### src/rtl/mixcolumns_serial.sv
// Column-serial AES MixColumns stage: accepts one 128-bit state, transforms
// COLS_PER_CYCLE columns per cycle in place, then holds the result until taken.
module mixcolumns_serial #(
  parameter int COLS_PER_CYCLE = 1
) (
  input  logic         clk,
  input  logic         rst_n,
  input  logic         in_valid,
  output logic         in_ready,
  input  logic [127:0] in_data,
  input  logic         in_bypass,
  output logic         out_valid,
  input  logic         out_ready,
  output logic [127:0] out_data
);

  if (!(COLS_PER_CYCLE == 1 || COLS_PER_CYCLE == 2 || COLS_PER_CYCLE == 4)) begin : g_bad_cols
    $error("mixcolumns_serial: COLS_PER_CYCLE must be 1, 2 or 4");
  end

  typedef enum logic [1:0] {
    IDLE = 2'd0,
    BUSY = 2'd1,
    DONE = 2'd2
  } state_t;

  // For COLS_PER_CYCLE=4 the step truncates to 0; the counter then stays at 0.
  localparam logic [1:0] STEP = 2'(COLS_PER_CYCLE);
  localparam logic [1:0] LAST = 2'(4 - COLS_PER_CYCLE);
  localparam logic [2:0] SPAN = 3'(COLS_PER_CYCLE);

  state_t         state;
  logic [127:0]   work;
  logic [127:0]   next_work;
  logic [1:0]     cnt;
  logic           bypass;

  function automatic logic [7:0] xtime(input logic [7:0] x);
    return {x[6:0], 1'b0} ^ (x[7] ? 8'h1b : 8'h00);
  endfunction

  function automatic logic [31:0] mix_col(input logic [31:0] col);
    logic [7:0] a0, a1, a2, a3;
    a0 = col[31:24];
    a1 = col[23:16];
    a2 = col[15:8];
    a3 = col[7:0];
    return {xtime(a0) ^ xtime(a1) ^ a1 ^ a2 ^ a3,
            a0 ^ xtime(a1) ^ xtime(a2) ^ a2 ^ a3,
            a0 ^ a1 ^ xtime(a2) ^ xtime(a3) ^ a3,
            xtime(a0) ^ a0 ^ a1 ^ a2 ^ xtime(a3)};
  endfunction

  // Working-register update: transform the columns in the current group.
  always_comb begin
    next_work = work;
    for (int c = 0; c < 4; c++) begin
      if (!bypass && (3'(c) >= {1'b0, cnt}) && (3'(c) < ({1'b0, cnt} + SPAN))) begin
        next_work[127-32*c -: 32] = mix_col(work[127-32*c -: 32]);
      end else begin
        next_work[127-32*c -: 32] = work[127-32*c -: 32];
      end
    end
  end

  // Control FSM, column counter, bypass flag and working register.
  always_ff @(posedge clk or negedge rst_n) begin
    if (!rst_n) begin
      state  <= IDLE;
      work   <= 128'h0;
      cnt    <= 2'd0;
      bypass <= 1'b0;
    end else begin
      case (state)
        IDLE: begin
          if (in_valid) begin
            work   <= in_data;
            bypass <= in_bypass;
            cnt    <= 2'd0;
            state  <= BUSY;
          end
        end
        BUSY: begin
          work <= next_work;
          cnt  <= cnt + STEP;
          if (cnt == LAST) begin
            state <= DONE;
          end
        end
        DONE: begin
          if (out_ready) begin
            if (in_valid) begin
              work   <= in_data;
              bypass <= in_bypass;
              cnt    <= 2'd0;
              state  <= BUSY;
            end else begin
              state <= IDLE;
            end
          end
        end
        default: begin
          state <= IDLE;
        end
      endcase
    end
  end

  assign out_valid = (state == DONE);
  assign out_data  = work;
  // Only combinational input-to-output path: lets a back-to-back accept overlap DONE.
  assign in_ready  = (state == IDLE) | ((state == DONE) & out_ready);

endmodule
### config.mk
export PLATFORM = ihp-sg13g2
export DESIGN_NAME = mixcolumns_serial
export DESIGN_NICKNAME = d
export VERILOG_FILES = /design/src/rtl/mixcolumns_serial.sv
export SDC_FILE = /design/constraint.sdc
export NUM_CORES = 1
export LEC_CHECK = 0
export ABC_AREA = 1
export BUFFER_PORTS_ARGS = -buffer_cell sg13g2_buf_2
export CAP_MARGIN = 20
export CORE_ASPECT_RATIO = 0.6
export CORE_UTILIZATION = 60
export CTS_CLUSTER_SIZE = 6
export DETAILED_ROUTE_END_ITERATION = 7
export GPL_TIMING_DRIVEN = 0
export PLACE_DENSITY = 0.85
export SLEW_MARGIN = 40
export SYNTH_ARGS = -nofsm -noshare
export SYNTH_HDL_FRONTEND = slang
export SYNTH_SLANG_ARGS = --single-unit
export TNS_END_PERCENT = 20
### constraint.sdc
create_clock -name clk -period 1.24 [get_ports clk]
set_clock_uncertainty 0.15 [all_clocks]
set_input_delay 0.248 -clock clk [delete_from_list [all_inputs] [get_ports clk]]
set_output_delay 0.248 -clock clk [all_outputs]
set_load 0.02 [all_outputs]
==> results of run 1 <==
[kinds of logic after synthesis]
group | share of synthesized area
compound gates | 0.0649
xor+xnor | 0.235
buf+inv | 0.167
flops | 0.229
mux | 0.000638
simple gates | 0.303
[layer usage]
| metal | vias up | share of wire |
|---|---|---|
| Metal4 | 28 | 0.087 |
| Metal3 | 1044 | 0.45 |
| Metal1 | 7877 | - |
| Metal5 | - | 0.0031 |
| Metal2 | 7495 | 0.46 |
[registers in the layout (all words and copies together), names as in the netlist]
register  cells
bypass        1
cnt           2
out_data    128
state         2
[Yosys cell counts, drive strengths merged, types with 4 or more instances]
master / number / area (sq um)
nand2: 909 / 6760
xnor2: 372 / 5400
inv: 237 / 1300
buf: 197 / 3450
nand3: 174 / 1580
dfrbpq: 133 / 6520
a21oi: 131 / 1780
xor2: 89 / 1290
nand2b: 22 / 200
nor2: 5 / 43.5
a22oi: 4 / 43.4
nand3b: 4 / 50.8
[repair_timing]
| action | 4_1_cts | 5_1_grt |
|---|---|---|
| pin swaps | 110 | 38 |
| setup buffers | 19 | 11 |
| hold buffers | 6 | 0 |
| gates resized for setup | 281 | 68 |
| endpoints found under the setup margin | 139 | 130 |
| endpoints found under the hold margin | 6 | 0 |
[cell usage in the layout (no fill, tap or decap), types with 2 or more instances in the layout]
master and n:
a22oi_1 4, a21oi_2 118, nand2_1 780, buf_16 89
inv_2 6, buf_4 59, dfrbpq_1 128, xnor2_1 372
buf_1 49, inv_1 235, xor2_1 89, buf_2 344
nand3b_1 4, nand2b_1 22, dfrbpq_2 5, nand3_1 174
buf_8 108, o21ai_1 3, nand2_2 129, nor2_1 3
dlygate4sd3_1 6, a21oi_1 13, nor2_2 2
[per-stage QoR]
step	setup slack (ps)	hold WS [ps]
2_1_floorplan	79.1	160
3_3_place_gp	-1240	175
3_5_place_dp	-824	182
4_1_cts	-214	2.73
5_1_grt	-305	2.13
6_report	-230	42.2
[cell type report]
class	instances	share of cell area
inverter	237	0.0359
timing repair buffer	409	0.141
clock buffer	49	0.0610
clock inverter	5	0.000747
multi-input combinational	1714	0.482
buffer	197	0.100
sequential	133	0.179
[critical path: stages (launching register included)]
cell and delay (ps):
dfrbpq_2 200, inv_4 30, nand2_2 50, buf_8 90, nor2_2 70, a22oi_1 200
buf_8 140, buf_16 80, buf_16 70, buf_16 80, a21oi_2 90, nand2_2 60
nand2_1 30
[worst paths after layout]
kind,startpoint,endpoint,slack (ps),depth (start not counted)
max,state[1]$_DFFE_PN0P_,out_data[122]$_DFFE_PN0P_,-230,12
min reg2reg,bypass$_DFFE_PN0P_,bypass$_DFFE_PN0P_,190,1
min,in_data[10],out_data[10]$_DFFE_PN0P_,40,5
max reg2reg,state[1]$_DFFE_PN0P_,out_data[122]$_DFFE_PN0P_,-230,12
max in group asynchronous,rst_n,out_data[56]$_DFFE_PN0P_,70,4
min in group asynchronous,rst_n,out_data[120]$_DFFE_PN0P_,360,3
==> impl_metrics.ini, run 1 <==
[sta]
period_needed_ps = 1470
relSlewSlack = 0.846
finalSetupViolCount = 127
max_freq_mhz = 680
timing.setup.tns_ps = -17320
tightest_slew_ps = 386
hold_violations = 0
rsz0062_at_grt = true
drv_fanout = 1
period_share = 1.19
slew_viol_final = 0
worst_slack_ps = -230

[finish]
stdcell_count = 2744
drive_gt1_frac = 0.314
design_area_sq_um = 36400
regArea_sq_um = 6520
post-route-util = 0.780
diodes = 0
synthToLayoutAreaGrowth_pct = 28.0
final_nets = 2874
nFillCells = 1931
multi_input_area_sq_um = 17500

[drt]
wl_metal4_um = 7010
antenna_left = 0
firstDrtPassIters = 5
metal2Wirelength_um = 37300
vias_per_cell = 5.99
drt_iter0_drc = 1371
wire_per_inst_um = 29.5
post-route-drc-count = 0
routed-via-count = 16400
wl_um = 80900
dr_wl_metal3_um = 36400

[clock_tree]
cts_tree = built
clk_latency_ps = 300
cts_made_buffers = 49
cts-htree-levels = 5
cts.sink_count = 133
cts-root-buf = buf_16
clk_path_buf_depth = 3
cts.clk_slew.worst_paths_ps = 20

[placement]
place_area_sq_um = 31600
numPlacedInstances = 2654
post-dp-hpwl_um = 61000
gp_congestion = 0.546
numPortBuffers = 261

[yosys]
ys_seq_area_frac = 0.229
synth_cell_types = 23
synth_ff_type = dfrbpq_1
ys_seq_elements = 133
synth.avg_cell_area_sq_um = 12.5
synth_fp_nets = 2414
netlist_area_sq_um = 28400
syn_inst = 2281
yosysWarnings = 1

[run_status]
outcome = complete, but fails checks
violations = fanout limit, setup timing

[global_routing]
grt_use_metal3 = 0.264
use_metal4 = 0.0134
top_usage_layer = Metal2
grt_use_metal2 = 0.375
grt_pass1_wl_um = 119000
grt_overflow_total = 0
grt_usage = 0.161
antenna_found_initial = 0
grt_max_degree = 17
grt_pass1_vias = 16000

[floorplan]
fp.dieW_um = 316
num_rows = 44
core_sq_um = 46700
die_area_sq_um = 64400
die_h_um = 204
start_util = 0.609
io_pins = 263
taps = 0

[worst_setup_path]
cp.required_ps = 1270
critPathArrivalTime_ps = 1500
cp_max_fo = 8
crit_type = reg2reg
crit_path_start_kind = flip-flop
end_kind = flip-flop

[flow_run]
cap_viol_max_count = 0

[hold_path]
holdCritPathClass = in2reg
Power of run 1 is not shown: default switching activity piles up to over one toggle a cycle in this logic, so the estimate is an artifact.
==> run 2: changes to the inputs <==
==> constraint.sdc (replaced) <==
create_clock -name clk -period 1.49 [get_ports clk]
set_clock_uncertainty 0.15 [all_clocks]
set_input_delay 0.298 -clock clk [delete_from_list [all_inputs] [get_ports clk]]
set_output_delay 0.298 -clock clk [all_outputs]
set_load 0.02 [all_outputs]
==> impl_metrics.ini, run 2 (same netlist as run 1, synthesis figures left out) <==
[hold_path]
holdCritPathClass = in2reg

[global_routing]
grt_max_degree = 17
grt_usage = 0.154
antenna_found_initial = 0
grt_pass1_vias = 15700
grt_overflow_total = 0
grt_pass1_wl_um = 115000

[clock_tree]
cts.sink_count = 133
clk_latency_ps = 290
clk_path_buf_depth = 3
cts-hold-fix-buffers = 0
cts-root-buf = buf_16
cts.clk_slew.worst_paths_ps = 20
cts_tree = built
cts_made_buffers = 49
cts-htree-levels = 5

[drt]
wire_per_inst_um = 28.6
firstDrtPassIters = 5
vias_per_cell = 5.88
drt_iter0_drc = 1099
post-route-drc-count = 0
routed-via-count = 16000
wl_um = 77900
antenna_left = 0

[worst_setup_path]
slowest_stage = xnor2_1
crit_path_frequent_cell = nand2_1
crit_buf_inv = 2
path_delay_family = XOR/XNOR gates
slowest_delay_ps = 320
crit_path_cell_trace = buf_8 -> buf_1 -> xnor2_1 -> xnor2_1 -> nand2_1 -> nand3_1 -> nand2_1 -> nand2_1
cp_max_fo = 8
cp.required_ps = 1510
crit_path_start_kind = flip-flop
crit_type = reg2reg
end_kind = flip-flop
critPathArrivalTime_ps = 1480

[finish]
drive_gt1_frac = 0.278
nFillCells = 2146
largest_register_ffs = 128
synthToLayoutAreaGrowth_pct = 22.1
final_nets = 2855
diodes = 0
multi_input_area_sq_um = 17200
stdcell_count = 2725
regArea_sq_um = 6520
mostFrequentLayoutCells = nand2_1, xnor2_1, buf_2
post-route-util = 0.744
layout_commonest_cell = nand2_1

[sta]
timing.setup.tns_ps = 0
period_needed_ps = 1460
max_freq_mhz = 686
drv_fanout = 1
rsz0062_at_grt = true
slew_viol_final = 0
finalSetupViolCount = 0
relSlewSlack = 0.837
finalHoldWorstSlack_ps = 51.2
period_share = 0.978
tightest_slew_ps = 409
hold_violations = 0

[placement]
numPortBuffers = 261
gp_congestion = 0.546
numPlacedInstances = 2654
post-dp-hpwl_um = 61000

[floorplan]
die_h_um = 204
num_rows = 44
io_pins = 263
die_area_sq_um = 64400
taps = 0
start_util = 0.609
core_sq_um = 46700
fp.dieW_um = 316

[run_status]
violations = fanout limit
outcome = complete, but fails checks

[flow_run]
cap_viol_max_count = 0
==> run 2: changes by cell type in the layout (fill, tap and decap cells not counted), sizes merged <==
cell | previous run | this run
buf | 649 | 636
dlygate4sd3 | 6 | 0
==> run 2: cell type report <==
type / count / share of cell area
inverters: 237 / 0.0376
flip-flops and latches: 133 / 0.188
repair buffers: 390 / 0.114
clock buffers: 49 / 0.0640
plain buffers: 197 / 0.0994
multi-input cells: 1714 / 0.496
clock inverters: 5 / 0.000784
==> run 2: path summary, 6_finish.rpt <==
| path | start | endpoint | slack (ps) | depth (start not counted) |
|---|---|---|---|---|
| max reg2reg | out_data[3]$_DFFE_PN0P_ | out_data[4]$_DFFE_PN0P_ | 30 | 8 |
| min in group asynchronous | rst_n | out_data[120]$_DFFE_PN0P_ | 410 | 3 |
| min | in_bypass | bypass$_DFFE_PN0P_ | 50 | 2 |
| max in group asynchronous | rst_n | out_data[109]$_DFFE_PN0P_ | 190 | 5 |
| min reg2reg | bypass$_DFFE_PN0P_ | bypass$_DFFE_PN0P_ | 190 | 1 |
| max | out_data[3]$_DFFE_PN0P_ | out_data[4]$_DFFE_PN0P_ | 30 | 8 |
==> run 2: repair_timing <==
item                       in CTS  in global routing
pin swaps                       7                 28
setup endpoints to repair     127                121
setup buffers                   5                 12
gates resized for setup        86                 70
==> run 2: worst register-to-register path, stage by stage, from the launching register on <==
cell	delay (ps)
dfrbpq_1	200
buf_8	90
buf_1	190
xnor2_1	320
xnor2_1	160
nand2_1	80
nand3_1	50
nand2_1	60
nand2_1	30
==> run 2: routing by layer <==
| layer | track usage | vias to the layer above | wire [um] |
|---|---|---|---|
| Metal1 | - | 7835 | - |
| Metal5 | 0.000862 | - | 442 |
| Metal3 | 0.261 | 805 | 35700 |
| Metal2 | 0.357 | 7344 | 36600 |
| Metal4 | 0.00699 | 29 | 5200 |
==> run 2: through the flow <==
stage	cell area (sq um)	worst slack, ps
after floorplan	28400	279
after global placement	30800	-1040
after detailed placement	31600	-624
after CTS	34300	-20.9
after global routing	34700	-45.7
final	34700	32.1
Power of run 2 is left out for the same reason.
==> run 3: changes to the inputs <==
--- a/config.mk
+++ b/config.mk
@@ -12,7 +12,6 @@
 export CORE_UTILIZATION = 60
 export CTS_CLUSTER_SIZE = 6
 export DETAILED_ROUTE_END_ITERATION = 7
-export GPL_TIMING_DRIVEN = 0
 export PLACE_DENSITY = 0.85
 export SLEW_MARGIN = 40
 export SYNTH_ARGS = -nofsm -noshare
==> impl_metrics.ini, run 3 (same netlist as run 1, synthesis figures left out) <==
[run_status]
outcome = complete, but fails checks
violations = fanout limit

[worst_setup_path]
cp.required_ps = 1040
crit_type = reg2out
cp_max_fo = 8
crit_path_cell_trace = buf_1 -> buf_2
end_kind = output port
critPathArrivalTime_ps = 960
slowest_stage = dfrbpq_1
crit_path_start_kind = flip-flop
slowest_delay_ps = 300

[drt]
drt_iter0_drc = 1055
vias_per_cell = 5.75
routed.top_layer = Metal5
post-route-drc-count = 0
metal2Wirelength_um = 32400
wl_um = 64800
routed-via-count = 14900
wl_metal4_um = 3400
wire_per_inst_um = 25.0
dr_wl_metal3_um = 29000
antenna_left = 0
firstDrtPassIters = 5

[floorplan]
start_util = 0.609
die_area_sq_um = 64400
io_pins = 263
taps = 0
core_sq_um = 46700
fp.dieW_um = 316
num_rows = 44
die_h_um = 204

[global_routing]
grt_usage = 0.129
grt_pass1_wl_um = 100000
grt_max_degree = 17
grt_overflow_total = 0
antenna_found_initial = 0
grt_pass1_vias = 14800

[sta]
rsz0062_at_grt = false
timing.setup.tns_ps = 0
period_share = 0.944
period_needed_ps = 1410
hold_violations = 0
finalSetupViolCount = 0
tightest_slew_ps = 394
drv_fanout = 1
slew_viol_final = 0
finalHoldWorstSlack_ps = 79.2
max_freq_mhz = 711
relSlewSlack = 0.843

[clock_tree]
cts.sink_count = 133
cts_tree = built
clk_path_buf_depth = 3
cts_made_buffers = 49
clk_latency_ps = 290
cts-htree-levels = 5
cts.clk_slew.worst_paths_ps = 20
cts-hold-fix-buffers = 0
cts-root-buf = buf_16

[finish]
diodes = 0
layout_commonest_cell = nand2_1
multi_input_area_sq_um = 17200
largest_register_ffs = 128
final_nets = 2724
nFillCells = 2330
synthToLayoutAreaGrowth_pct = 11.4
drive_gt1_frac = 0.209
design_area_sq_um = 31700
mostFrequentLayoutCells = nand2_1, xnor2_1, buf_2
regArea_sq_um = 6520

[hold_path]
holdCritPathClass = in2reg

[placement]
gp_congestion = 0.546
numPortBuffers = 262
place_area_sq_um = 29400
post-dp-hpwl_um = 51900

[flow_run]
cap_viol_max_count = 0
-- run 3: what timing repair did --
item / CTS / global route
setup buffers: 0 / 1
resized for setup: 0 / 11
endpoints found under the setup margin: 0 / 30
-- run 3: layout make-up --
class / count / share of cell area
Multi-Input combinational cell: 1714 / 0.543
Sequential cell: 133 / 0.206
Timing Repair Buffer: 456 / 0.140
Clock buffer: 49 / 0.0702
Inverter: 237 / 0.0410
Clock inverter: 5 / 0.000859
-- run 3: final timing paths --
| path | slack [ps] | cells past startpoint | to | from |
|---|---|---|---|---|
| setup / recovery | 80 | 2 | out_data[95] | out_data[95]$_DFFE_PN0P_ |
| max in group asynchronous | 560 | 3 | out_data[6]$_DFFE_PN0P_ | rst_n |
| setup reg to reg | 90 | 7 | out_data[52]$_DFFE_PN0P_ | out_data[55]$_DFFE_PN0P_ |
| hold reg to reg | 190 | 2 | out_data[125]$_DFFE_PN0P_ | out_data[125]$_DFFE_PN0P_ |
| hold / removal | 80 | 2 | bypass$_DFFE_PN0P_ | in_bypass |
| min in group asynchronous | 150 | 1 | out_data[112]$_DFFE_PN0P_ | rst_n |
-- run 3: metal layers --
layer	up-vias	track usage
Metal1	7563	-
Metal5	-	0
Metal3	583	0.211
Metal2	6769	0.309
Metal4	8	0.00534
-- run 3: metrics by stage --
step | utilization | cells | setup slack (ps)
finish | 0.678 | 2594 | 83.6
global route | 0.678 | 2594 | 0.811
CTS | 0.678 | 2593 | 3.90
detailed placement | 0.629 | 2539 | -31.0
global placement | 0.629 | 2539 | 31.0
floorplan | - | 2281 | 279
-- run 3: worst max-delay path, delay by kind of cell, from the launching register on --
kind                   cells  cell delay, ps
buffers and inverters      2             370
DFF                        1             300
Power of run 3 is left out for the same reason.
